`src/rtl/bin2bcd_converter.sv`:
```
// Sequential binary-to-BCD converter (double dabble, one bit per cycle) with held display digits.
// Define BIN2BCD_BLANK_EN to blank leading zero digits of in-range results.
module bin2bcd_converter #(
    parameter int unsigned IN_W = 16
) (
    input  logic            clk,
    input  logic            rst_n,
    input  logic            start,
    input  logic [IN_W-1:0] bin_in,
    output logic            ready,
    output logic            done,
    output logic            valid,
    output logic            overflow,
    output logic [3:0]      bcd_data_0,
    output logic [3:0]      bcd_data_1,
    output logic [3:0]      bcd_data_2,
    output logic [3:0]      bcd_data_3
);

    localparam int unsigned CntW = $clog2(IN_W + 1);
    localparam logic [IN_W-1:0] MaxVal = IN_W'(9999);

    typedef enum logic [1:0] {StIdle, StShift, StDone} state_e;

    state_e          state_q, state_d;
    logic [IN_W-1:0] bin_q, bin_d;
    // Thousands digit is at most 4 before the final shift, so bit 15 never needs storing.
    logic [14:0]     bcd_q, bcd_d;
    logic [CntW-1:0] cnt_q, cnt_d;
    logic [15:0]     res_q, res_d;
    logic            ovf_q, ovf_d;
    logic            valid_q, valid_d;

    logic            in_range;
    logic            last_shift;
    logic [14:0]     bcd_adj;
    logic [15:0]     bcd_shift;
    logic [15:0]     res_fmt;

    assign in_range   = (bin_in <= MaxVal);
    assign last_shift = (cnt_q == CntW'(IN_W - 1));

    always_comb begin
        bcd_adj = bcd_q;
        for (int i = 0; i < 3; i++) begin
            if (bcd_q[4*i +: 4] >= 4'd5) begin
                bcd_adj[4*i +: 4] = bcd_q[4*i +: 4] + 4'd3;
            end
        end
        bcd_shift = {bcd_adj, bin_q[IN_W-1]};
    end

    always_comb begin
        res_fmt = bcd_shift;
`ifdef BIN2BCD_BLANK_EN
        if (bcd_shift[15:12] == 4'd0) begin
            res_fmt[15:12] = 4'hF;
            if (bcd_shift[11:8] == 4'd0) begin
                res_fmt[11:8] = 4'hF;
                if (bcd_shift[7:4] == 4'd0) begin
                    res_fmt[7:4] = 4'hF;
                end
            end
        end
`else
        res_fmt = bcd_shift;
`endif
    end

    always_ff @(posedge clk or negedge rst_n) begin
        if (!rst_n) begin
            state_q <= StIdle;
        end else begin
            state_q <= state_d;
        end
    end

    always_comb begin
        state_d = state_q;
        unique case (state_q)
            StIdle:  if (start) state_d = in_range ? StShift : StDone;
            StShift: if (last_shift) state_d = StDone;
            StDone:  state_d = StIdle;
            default: state_d = StIdle;
        endcase
    end

    always_comb begin
        ready = (state_q == StIdle);
        done  = (state_q == StDone);
    end

    // Result registers only change on the edge entering StDone, so the display never flickers.
    always_comb begin
        bin_d   = bin_q;
        bcd_d   = bcd_q;
        cnt_d   = cnt_q;
        res_d   = res_q;
        ovf_d   = ovf_q;
        valid_d = valid_q;
        unique case (state_q)
            StIdle: begin
                if (start) begin
                    if (in_range) begin
                        bin_d = bin_in;
                        bcd_d = '0;
                        cnt_d = '0;
                    end else begin
                        res_d   = 16'hAFFF;
                        ovf_d   = 1'b1;
                        valid_d = 1'b1;
                    end
                end
            end
            StShift: begin
                bin_d = {bin_q[IN_W-2:0], 1'b0};
                bcd_d = bcd_shift[14:0];
                cnt_d = cnt_q + CntW'(1);
                if (last_shift) begin
                    res_d   = res_fmt;
                    ovf_d   = 1'b0;
                    valid_d = 1'b1;
                end
            end
            default: ;
        endcase
    end

    always_ff @(posedge clk or negedge rst_n) begin
        if (!rst_n) begin
            bin_q   <= '0;
            bcd_q   <= '0;
            cnt_q   <= '0;
            res_q   <= '0;
            ovf_q   <= 1'b0;
            valid_q <= 1'b0;
        end else begin
            bin_q   <= bin_d;
            bcd_q   <= bcd_d;
            cnt_q   <= cnt_d;
            res_q   <= res_d;
            ovf_q   <= ovf_d;
            valid_q <= valid_d;
        end
    end

    assign valid      = valid_q;
    assign overflow   = ovf_q;
    assign bcd_data_0 = res_q[15:12];
    assign bcd_data_1 = res_q[11:8];
    assign bcd_data_2 = res_q[7:4];
    assign bcd_data_3 = res_q[3:0];

endmodule

```
`config.mk`:
```
export PLATFORM = asap7
export DESIGN_NAME = bin2bcd_converter
export DESIGN_NICKNAME = d
export VERILOG_FILES = /design/src/rtl/bin2bcd_converter.sv
export SDC_FILE = /design/constraint.sdc
export NUM_CORES = 1
export LEC_CHECK = 0
export ABC_AREA = 1
export BUFFER_PORTS_ARGS = -buffer_cell BUFx2_ASAP7_75t_R
export CAP_MARGIN = 10
export CORE_MARGIN = 1
export CORE_UTILIZATION = 40
export CORNER = WC
export CTS_CLUSTER_DIAMETER = 8
export DETAILED_ROUTE_END_ITERATION = 10
export RECOVER_POWER = 25
export SYNTH_ARGS = -nofsm -noshare
export SYNTH_HDL_FRONTEND = slang
export SYNTH_SLANG_ARGS = --single-unit
```
`constraint.sdc`:
```
# times in ps, capacitances in fF
create_clock -name clk -period 960 [get_ports clk]
set_input_delay 48 -clock clk [delete_from_list [all_inputs] [get_ports clk]]
set_output_delay 48 -clock clk [all_outputs]
set_load 2 [all_outputs]
```
==> results of run 1 <==
state kept, by name (all words and copies together), names as in the netlist:
name	count
bcd_q	15
res_q	16
bin_q	16
state_q	2
valid	1
cnt_q	5
overflow	1
metal layers:
metal / vias up / track usage (%) / part of all wire [%]
M1: 1161 / - / -
M2: 1656 / 14.1 / 42
M3: 126 / 12.1 / 48
M4: 26 / 2.05 / 7.1
M5: 0 / 1.84 / 2.8
M6: 0 / 0 / 0
M7: - / 0 / 0
metrics by stage:
step,total power [mW],utilization (%)
5_1_grt,0.285,47.0
4_1_cts,0.274,47.1
2_1_floorplan,0.231,-
3_5_place_dp,0.248,46.2
6_report,0.271,47.0
3_3_place_gp,0.246,46.2
cell families (layout without fill, tap and decap cells):
group	count (synthesis)	count (layout)	synth area share [%]
AO/OA/AOI/OAI	119	119	28.9
buffers and inverters	64	100	8.47
flip-flops	56	56	46.2
other	1	56	0.0952
AND/OR/NAND/NOR	82	82	16.3
timing repair:
action	4_1_cts	5_1_grt
hold endpoints to repair	20	0
hold buffers	3	0
setup endpoints to repair	0	0
tightest hold or removal path, delay by kind of cell:
kind / cells / cell delay [ps]
buffers and inverters: 1 / 23
AOI/OAI and AO/OA: 1 / 12
and+or+nand+nor: 2 / 46
cells in the final DEF (no fill, tap or decap), drive strengths merged, types with 10 or more instances in the layout:
| cell | count |
|---|---|
| NOR2 | 27 |
| INV | 48 |
| NAND2 | 33 |
| BUF | 52 |
| TIEHI | 56 |
| AND3 | 10 |
| AO21 | 19 |
| AOI21 | 18 |
| OAI21 | 71 |
| DFFASRHQN | 56 |
final timing paths:
check                       endpoint  cells after the start
setup / recovery           bin_q[11]                      9
hold / removal              bin_q[0]                      4
setup reg to reg           bin_q[11]                      9
hold reg to reg                valid                      1
max in group asynchronous   bcd_q[2]                      3
min in group asynchronous      valid                      3
power groups by stage:
| stage | sequential [mW] | clock (mW) | combinational (mW) |
|---|---|---|---|
| final | 0.108 | 0.0263 | 0.137 |
| after global routing | 0.109 | 0.0289 | 0.146 |
| after global placement | 0.109 | 0 | 0.137 |
| after floorplan | 0.106 | 0 | 0.125 |
| after CTS | 0.108 | 0.0275 | 0.139 |
| after detailed placement | 0.109 | 0 | 0.138 |
area by class of cell:
cell class | count | share of cell area [%]
clock inverters | 2 | 0.358
tie cells | 56 | 4.62
repair buffers | 46 | 6.36
flip-flops and latches | 56 | 40.1
well taps | 78 | 4.29
multi-input cells | 201 | 39.3
clock buffers | 6 | 1.10
inverters | 46 | 3.94
==> flow_summary.json, run 1 <==
{
  "setup_slack_ps": 292,
  "reg2reg_slack_ps": 292,
  "core.rowCount": 39,
  "initial_core_util_pct": 40.8,
  "ys_warn_count": 1,
  "critPathKind": "reg -> reg",
  "coreArea_um2": 113,
  "root_buffer": "BUFx4",
  "numCtsBuffers": 5,
  "crit_family": "buffers and inverters",
  "ys.flop_type": "DFFASRHQNx1",
  "hp-start": "bin_in[0]",
  "die_h_um": 12.7,
  "clkSinkCount": 56,
  "grt_pass1_wl_um": 1300,
  "multi_input_area_um2": 20.8,
  "portBuffers": 38,
  "ant_nets": 0,
  "cap_violations": 0,
  "htree_num_levels": 2,
  "crit_start": "state_q[1]",
  "wl_m2_um": 317,
  "instances_no_fill": 491,
  "power_per_cell_area_nw_per_um2": 5110,
  "critPathMaxStageDelay_ps": 130,
  "start_kind": "flip-flop",
  "hpwl_um": 569,
  "final_max_slew_viol_count": 0,
  "internal_power_uw": 150,
  "p_sw_share_pct": 44.3,
  "relSlewSlack_pct": 18.1,
  "synth_top_area_share_pct": 46.2,
  "p_leak_nw": 449,
  "place_ws_ps": 299,
  "finalSetupViolCount": 0,
  "hold_ws_ps": 12.4,
  "cts_setup_buffers": 0,
  "die_w_um": 12.7,
  "p_seq_share_pct": 39.7,
  "crit_top_cell": "INVx2",
  "regArea_um2": 21.2,
  "fillers": 616,
  "syn_area_um2": 46.0,
  "wl_m3_um": 369,
  "num_io_pins": 39,
  "max-clock-path-buffers": 2,
  "first_global_vias": 2746,
  "synth_area_leader_cell": "DFFASRHQNx1",
  "path_buf_inv": 4,
  "hold_viol_final": 0,
  "detail_route.wl_per_cell_um": 1.55,
  "cp.arrival_ps": 722,
  "finalCritPeriodShare_pct": 69.6,
  "cts-resized-gates": 0,
  "power.switching_uw": 120,
  "min_path_type": "in -> reg",
  "tightest_slew_ps": 262,
  "totalWireLength_um": 762,
  "cp_cell_sequence": "INVx2, NOR2x2, INVx3, NAND2x2, INVx2, AOI21x1, BUFx3, NAND2x1, OAI21x1",
  "viasPerCell": 6.05,
  "clock_latency_ps": 87,
  "grt_start_max_net_pins": 38,
  "required_ps": 1014,
  "drt-initial-drc-count": 67,
  "crit_fanout": 28,
  "drt_first_pass_iters": 4,
  "drive_above_1_share_pct": 18.4,
  "synth_most_common_cell": "OAI21x1",
  "status": "completed",
  "power_frac_clock_pct": 9.7,
  "syn_area_per_cell_um2": 0.143,
  "fin_nets": 431,
  "fmax_mhz": 1500,
  "synth_cell_type_count": 23,
  "place_area_um2": 52.0,
  "clkSlewWorstSetupHoldPaths_ps": 46,
  "synth_seq_area_share_pct": 46.2,
  "die_area_um2": 162,
  "synthArstFlopShare_pct": 100,
  "place_congestion": 0.535,
  "vias": 2969,
  "synth_seq_cells": 56,
  "fin_setup_tns_ps": 0,
  "ir_worst_vdd_mv": 1.76,
  "area_growth_pct": 15.3,
  "dpl.cell_count": 480,
  "final_cell_area_um2": 53.0,
  "ys_top_cells_by_count": "71 x OAI21x1, 56 x DFFASRHQNx1, 42 x INVx1",
  "fin_crit_ps": 668,
  "grt_remaining_overflow": 0,
  "cp-end-kind": "flip-flop",
  "cts_tree": "done",
  "cpMaxStageDelayCell": "DFFASRHQNx1",
  "antenna_cells": 0,
  "m4_length_um": 54,
  "post-route-drc-count": 0,
  "rsz0062_at_grt": "false",
  "skew_ps": 7.01,
  "combPwrFrac_pct": 50.6,
  "syn_inst": 322,
  "r2r_start": "state_q[1]",
  "synth_area_leaders": "DFFASRHQNx1 46%, OAI21x1 18%, NAND2x1 5.9%, NOR2x1 4.9%, AOI21x1 4.6%",
  "grt_usage_pct": 6.10
}
(Power assumes the default switching activity.)
==> inputs of run 2 (changes only) <==
- ABC_AREA: 1 -> 0
- clock period: 960 -> 570 ps (I/O delays scaled with it)
==> run 2 against run 1 <==
Effect of this change:
- critical path depth decreased by 3
- worst hold slack worse by 0.40 ps
- sequential power grew 52%
- power increased by 26%
- critical endpoint is now res_q[12]
==> flow_summary.json, run 2 <==
{
  "rr_worst_depth": 6,
  "hold_depth": 5,
  "synth_most_common_cell": "DFFASRHQNx1",
  "ys_warn_count": 1,
  "critPathKind": "reg -> reg",
  "fillers": 565,
  "path_buf_inv": 1,
  "drt-initial-drc-count": 72,
  "rsz0062_at_grt": "false",
  "hold_viol_final": 0,
  "synth_seq_cells": 56,
  "drive_above_1_share_pct": 31.4,
  "required_ps": 632,
  "final_max_slew_viol_count": 0,
  "initial_core_util_pct": 41.3,
  "synth_compound_area_share_pct": 23.3,
  "finalSetupViolCount": 0,
  "clock_latency_ps": 89,
  "synth_area_leaders": "DFFASRHQNx1 50%, AOI21x1 5.3%, NAND2x1 5.0%, OA211x2 4.7%, AO21x1 4.2%",
  "vias": 2872,
  "clkSinkCount": 56,
  "status": "completed",
  "power_per_cell_area_nw_per_um2": 6860,
  "grt_start_max_net_pins": 43,
  "layout_commonest_cell": "BUFx2",
  "hpwl_um": 542,
  "synth_comb_area_leader": "compound AO/OA/AOI/OAI gates",
  "synth_area_leader_cell": "DFFASRHQNx1",
  "fmax_mhz": 1900,
  "die_h_um": 12.3,
  "drt_first_pass_iters": 4,
  "place_area_um2": 48.0,
  "critPathMaxStageDelay_ps": 128,
  "totalWireLength_um": 774,
  "top_regs": "bin_q: 16 flops, res_q: 16 flops, bcd_q: 15 flops",
  "regArea_um2": 21.2,
  "place_congestion": 0.546,
  "syn_area_per_cell_um2": 0.146,
  "synthXorXnorAreaFrac_pct": 1.90,
  "cts_tree": "done",
  "ir_worst_vdd_mv": 2.10,
  "num_io_pins": 39,
  "fin_nets": 407,
  "clkSlewWorstSetupHoldPaths_ps": 76,
  "synthSimpleGateAreaFrac_pct": 15.2,
  "detail_route.wl_per_cell_um": 1.68,
  "start_kind": "flip-flop",
  "hold_buffers": 18,
  "cts_setup_buffers": 0,
  "max-clock-path-buffers": 2,
  "fin_crit_ps": 527,
  "root_buffer": "BUFx2",
  "first_global_vias": 2634,
  "synth_cell_type_count": 26,
  "crit_fanout": 17,
  "antenna_cells": 0,
  "syn_inst": 288,
  "ys_top_cells_by_count": "56 x DFFASRHQNx1, 38 x INVx1, 24 x NAND2x1",
  "fin_setup_tns_ps": 0,
  "synth_fa_ha_area_share_pct": 0,
  "multi_input_area_um2": 17.0,
  "numCtsBuffers": 5,
  "final_cell_mix": "68 x BUFx2, 56 x DFFASRHQNx1, 56 x TIEHIx1",
  "cap_violations": 0,
  "cp.arrival_ps": 589,
  "grt_remaining_overflow": 0,
  "min_path_type": "in -> reg",
  "ys.flop_type": "DFFASRHQNx1",
  "skew_ps": 11.6,
  "tightest_slew_ps": 283,
  "viasPerCell": 6.22,
  "synthArstFlopShare_pct": 100,
  "cp_cell_sequence": "OR4x1, OR3x1, AO221x1, INVx3, AND2x2, AO21x1",
  "relSlewSlack_pct": 11.6,
  "core.rowCount": 37,
  "grt_pass1_wl_um": 1270,
  "post-route-drc-count": 0,
  "ant_nets": 0,
  "htree_num_levels": 2,
  "crit_family": "simple AND/OR/NAND/NOR gates",
  "synth_seq_area_share_pct": 50.4,
  "cp-end-kind": "flip-flop",
  "die_w_um": 12.3,
  "coreArea_um2": 102,
  "final_cell_area_um2": 50.0,
  "area_growth_pct": 18.5,
  "portBuffers": 38,
  "p_leak_nw": 464,
  "die_area_um2": 150,
  "finalCritPeriodShare_pct": 92.4,
  "syn_area_um2": 42.2,
  "cp_num_cells": 6,
  "synth_top_area_share_pct": 50.4,
  "grt_usage_pct": 6.43,
  "cpMaxStageDelayCell": "DFFASRHQNx1"
}
[run 2: cell types whose count changed after synthesis, moves of 7 or more]
| cell | previous run | this run |
|---|---|---|
| AO32x1 | 0 | 7 |
| BUFx2 | 9 | 21 |
| NAND2x1 | 31 | 24 |
| NOR2x1 | 26 | 3 |
| OA211x2 | 0 | 17 |
| OA21x2 | 8 | 15 |
| OAI21x1 | 71 | 7 |
| OR3x1 | 3 | 13 |
[run 2: per-stage QoR]
step	power [mW]	cells	utilization, %	hold WS [ps]	worst slack (ps)
after CTS	0.345	462	49.1	5.17	44.5
after detailed placement	0.304	437	47.1	73.4	59.0
after global placement	0.302	437	47.1	72.2	64.8
after global routing	0.357	462	49.0	6.47	25.8
final	0.343	462	49.0	11.9	43.3
after floorplan	0.288	343	-	0.252	133
[run 2: tightest hold or removal path, cell delays in order]
cell and delay (ps):
BUFx2 23, BUFx2 27, NAND2x1 16, OA211x2 34, AOI21x1 11
[run 2: power breakdown]
group / leakage [nW] / internal [mW] / switching (mW)
logic: 314 / 0.0685 / 0.0690
clock network: 9.90 / 0.0142 / 0.0266
registers: 140 / 0.135 / 0.0284
[run 2: kinds of logic (layout without fill, tap and decap cells)]
| kind of cell | after synthesis | after routing |
|---|---|---|
| AO/OA/AOI/OAI | 90 | 90 |
| XOR/XNOR | 5 | 5 |
| buffers and inverters | 65 | 110 |
| flip-flops | 56 | 56 |
| other | 1 | 56 |
| AND/OR/NAND/NOR | 71 | 71 |
[run 2: per-layer routing]
layer	vias to the layer above	global-route usage [%]	wire length, µm
M4	17	2.29	70
M7	-	0	0
M6	0	0	0
M1	1107	-	-
M3	133	12.8	389
M5	0	1.54	14
M2	1615	14.9	299
[run 2: worst paths after layout]
path | slack [ps] | startpoint | endpoint
max | 43 | cnt_q[1] | res_q[12]
min | 12 | bin_in[3] | bin_q[3]
max reg2reg | 43 | cnt_q[1] | res_q[12]
min reg2reg | 75 | bin_q[15] | bcd_q[0]
max in group asynchronous | 430 | rst_n | res_q[5]
min in group asynchronous | 14 | rst_n | cnt_q[3]
[run 2: final cells by class]
| type | instances | share of cell area, % |
|---|---|---|
| tie | 56 | 4.90 |
| sequential | 56 | 42.5 |
| clock buffer | 7 | 1.28 |
| multi-input combinational | 166 | 34.1 |
| tap | 74 | 4.32 |
| timing repair buffer | 64 | 9.45 |
| inverter | 39 | 3.47 |
==> inputs of run 3 (changes only) <==
- CORE_ASPECT_RATIO: unset -> 0.75
==> run 3 against run 2 <==
Effect of this change:
- utilization fell by 0.48 points
- combinational power barely moved
- sequential power barely moved
- highest routed layer unchanged
- cell area fell by 0.76%
- global-route usage rose by 0.16 points
- largest cell class unchanged
- clock-buffer cell count did not move
- flip-flop and latch count did not move
- register-to-register slack improved by 31 ps
==> flow_summary.json, run 3 (synthesized netlist as in run 2, its figures left out) <==
{
  "status": "completed",
  "root_buffer": "BUFx4",
  "drt_first_pass_iters": 3,
  "crit_family": "simple AND/OR/NAND/NOR gates",
  "ant_nets": 0,
  "max-clock-path-buffers": 2,
  "power_per_cell_area_nw_per_um2": 7060,
  "cp_cell_sequence": "OR4x1, OR3x1, AO221x1, BUFx2, NAND2x1, OA21x2",
  "first_global_vias": 2692,
  "critPathMaxStageDelay_ps": 122,
  "grt_pass1_wl_um": 1300,
  "combPwrFrac_pct": 39.3,
  "grt_start_max_net_pins": 39,
  "rsz0062_at_grt": "false",
  "core.rowCount": 32,
  "hold_depth": 4,
  "die_area_um2": 151,
  "portBuffers": 38,
  "power.switching_uw": 126,
  "p_leak_nw": 464,
  "viasPerCell": 6.49,
  "power_frac_clock_pct": 13.7,
  "cp_num_cells": 6,
  "place_ws_ps": 82.8,
  "clkSlewWorstSetupHoldPaths_ps": 46,
  "fin_crit_ps": 496,
  "fmax_mhz": 2020,
  "path_buf_inv": 1,
  "die_w_um": 13.9,
  "clkSinkCount": 56,
  "numCtsBuffers": 5,
  "final_max_slew_viol_count": 0,
  "htree_num_levels": 2,
  "final_util_pct": 48.5,
  "dpl.cell_count": 427,
  "grt_remaining_overflow": 0,
  "fin_setup_tns_ps": 0,
  "p_sw_share_pct": 35.9,
  "grt_usage_pct": 6.59,
  "cp-end-kind": "flip-flop",
  "drt-initial-drc-count": 72,
  "die_h_um": 10.9,
  "ir_worst_vdd_mv": 1.76,
  "hold_ws_ps": 5.73,
  "m4_length_um": 57,
  "place_congestion": 0.549,
  "cp.arrival_ps": 555,
  "wl_m2_um": 338,
  "skew_ps": 7.04,
  "post-route-drc-count": 0,
  "antenna_cells": 0,
  "setup_slack_ps": 74.4,
  "critPathKind": "reg -> reg",
  "clock_latency_ps": 87,
  "vias": 2912,
  "crit_fanout": 11,
  "cts_tree": "done",
  "num_io_pins": 39,
  "drive_above_1_share_pct": 30.9,
  "wl_m3_um": 360,
  "top_regs": "bin_q: 16 flops, res_q: 16 flops, bcd_q: 15 flops",
  "hold_viol_final": 0,
  "detail_route.wl_per_cell_um": 1.75,
  "cap_violations": 0,
  "min_path_type": "in -> reg",
  "internal_power_uw": 224,
  "fillers": 568,
  "relSlewSlack_pct": 17.8,
  "hpwl_um": 544,
  "cpMaxStageDelayCell": "DFFASRHQNx1",
  "finalSetupViolCount": 0,
  "start_kind": "flip-flop",
  "finalCritPeriodShare_pct": 87.0,
  "tightest_slew_ps": 263,
  "area_growth_pct": 17.6,
  "initial_core_util_pct": 41.3,
  "required_ps": 630,
  "totalWireLength_um": 785,
  "coreArea_um2": 102,
  "rr_worst_depth": 6,
  "fin_nets": 403,
  "p_seq_share_pct": 47.0,
  "layout_commonest_cell": "BUFx2",
  "instances_no_fill": 449,
  "final_cell_mix": "60 x BUFx2, 56 x DFFASRHQNx1, 56 x TIEHIx1"
}
==> run 3: what timing repair did <==
| action | 4_1_cts | 5_1_grt |
|---|---|---|
| endpoints found under the hold margin | 48 | 1 |
| hold buffers | 13 | 1 |
| setup endpoints to repair | 0 | 0 |
| setup buffers | 0 | 0 |
==> run 3: worst min-delay path, cell delays in order <==
cell and delay [ps]:
BUFx2 29, NAND2x1 19, OA211x2 35, AOI21x1 11
==> run 3: per-layer routing <==
layer  vias up  share of wire [%]  global-route usage [%]
M1        1100                  -                       -
M2        1645                 43                    16.5
M3         132                 46                    11.8
M4          35                7.3                    2.17
M5           0                3.6                    2.02
M6           0                  0                       0
M7           -                  0                       0
==> run 3: final timing paths <==
path	startpoint	to	slack [ps]
worst max-delay path	cnt_q[0]	res_q[10]	74
worst min-delay path	bin_in[11]	bin_q[11]	6
worst max register to register	cnt_q[0]	res_q[10]	74
min in group asynchronous	rst_n	bcd_q[3]	25
worst min register to register	bin_q[14]	bin_q[15]	78
max in group asynchronous	rst_n	bcd_q[14]	444
==> run 3: metrics by stage <==
stage | area [µm²] | total power, mW
6_report | 49.6 | 0.350
5_1_grt | 49.6 | 0.365
4_1_cts | 49.6 | 0.351
3_5_place_dp | 47.7 | 0.303
3_3_place_gp | 47.7 | 0.302
2_1_floorplan | 44.6 | 0.288
==> run 3: final cells by class <==
| class | count | area (µm²) | share of cell area, % |
|---|---|---|---|
| inverter | 39 | 1.74 | 3.50 |
| clock buffer | 7 | 0.787 | 1.59 |
| sequential | 56 | 21.2 | 42.8 |
| clock inverter | 1 | 0.0729 | 0.147 |
| tie | 56 | 2.45 | 4.94 |
| tap | 64 | 1.87 | 3.76 |
| multi-input combinational | 166 | 17.0 | 34.3 |
| timing repair buffer | 60 | 4.42 | 8.91 |
==> run 3: power groups by stage <==
stage                     Sequential (mW)  Clock [mW]  Combinational [mW]
after floorplan                     0.161           0               0.127
after global placement              0.167           0               0.135
after detailed placement            0.167           0               0.136
after CTS                           0.164      0.0491               0.138
after global routing                0.167      0.0521               0.146
final                               0.165      0.0480               0.137
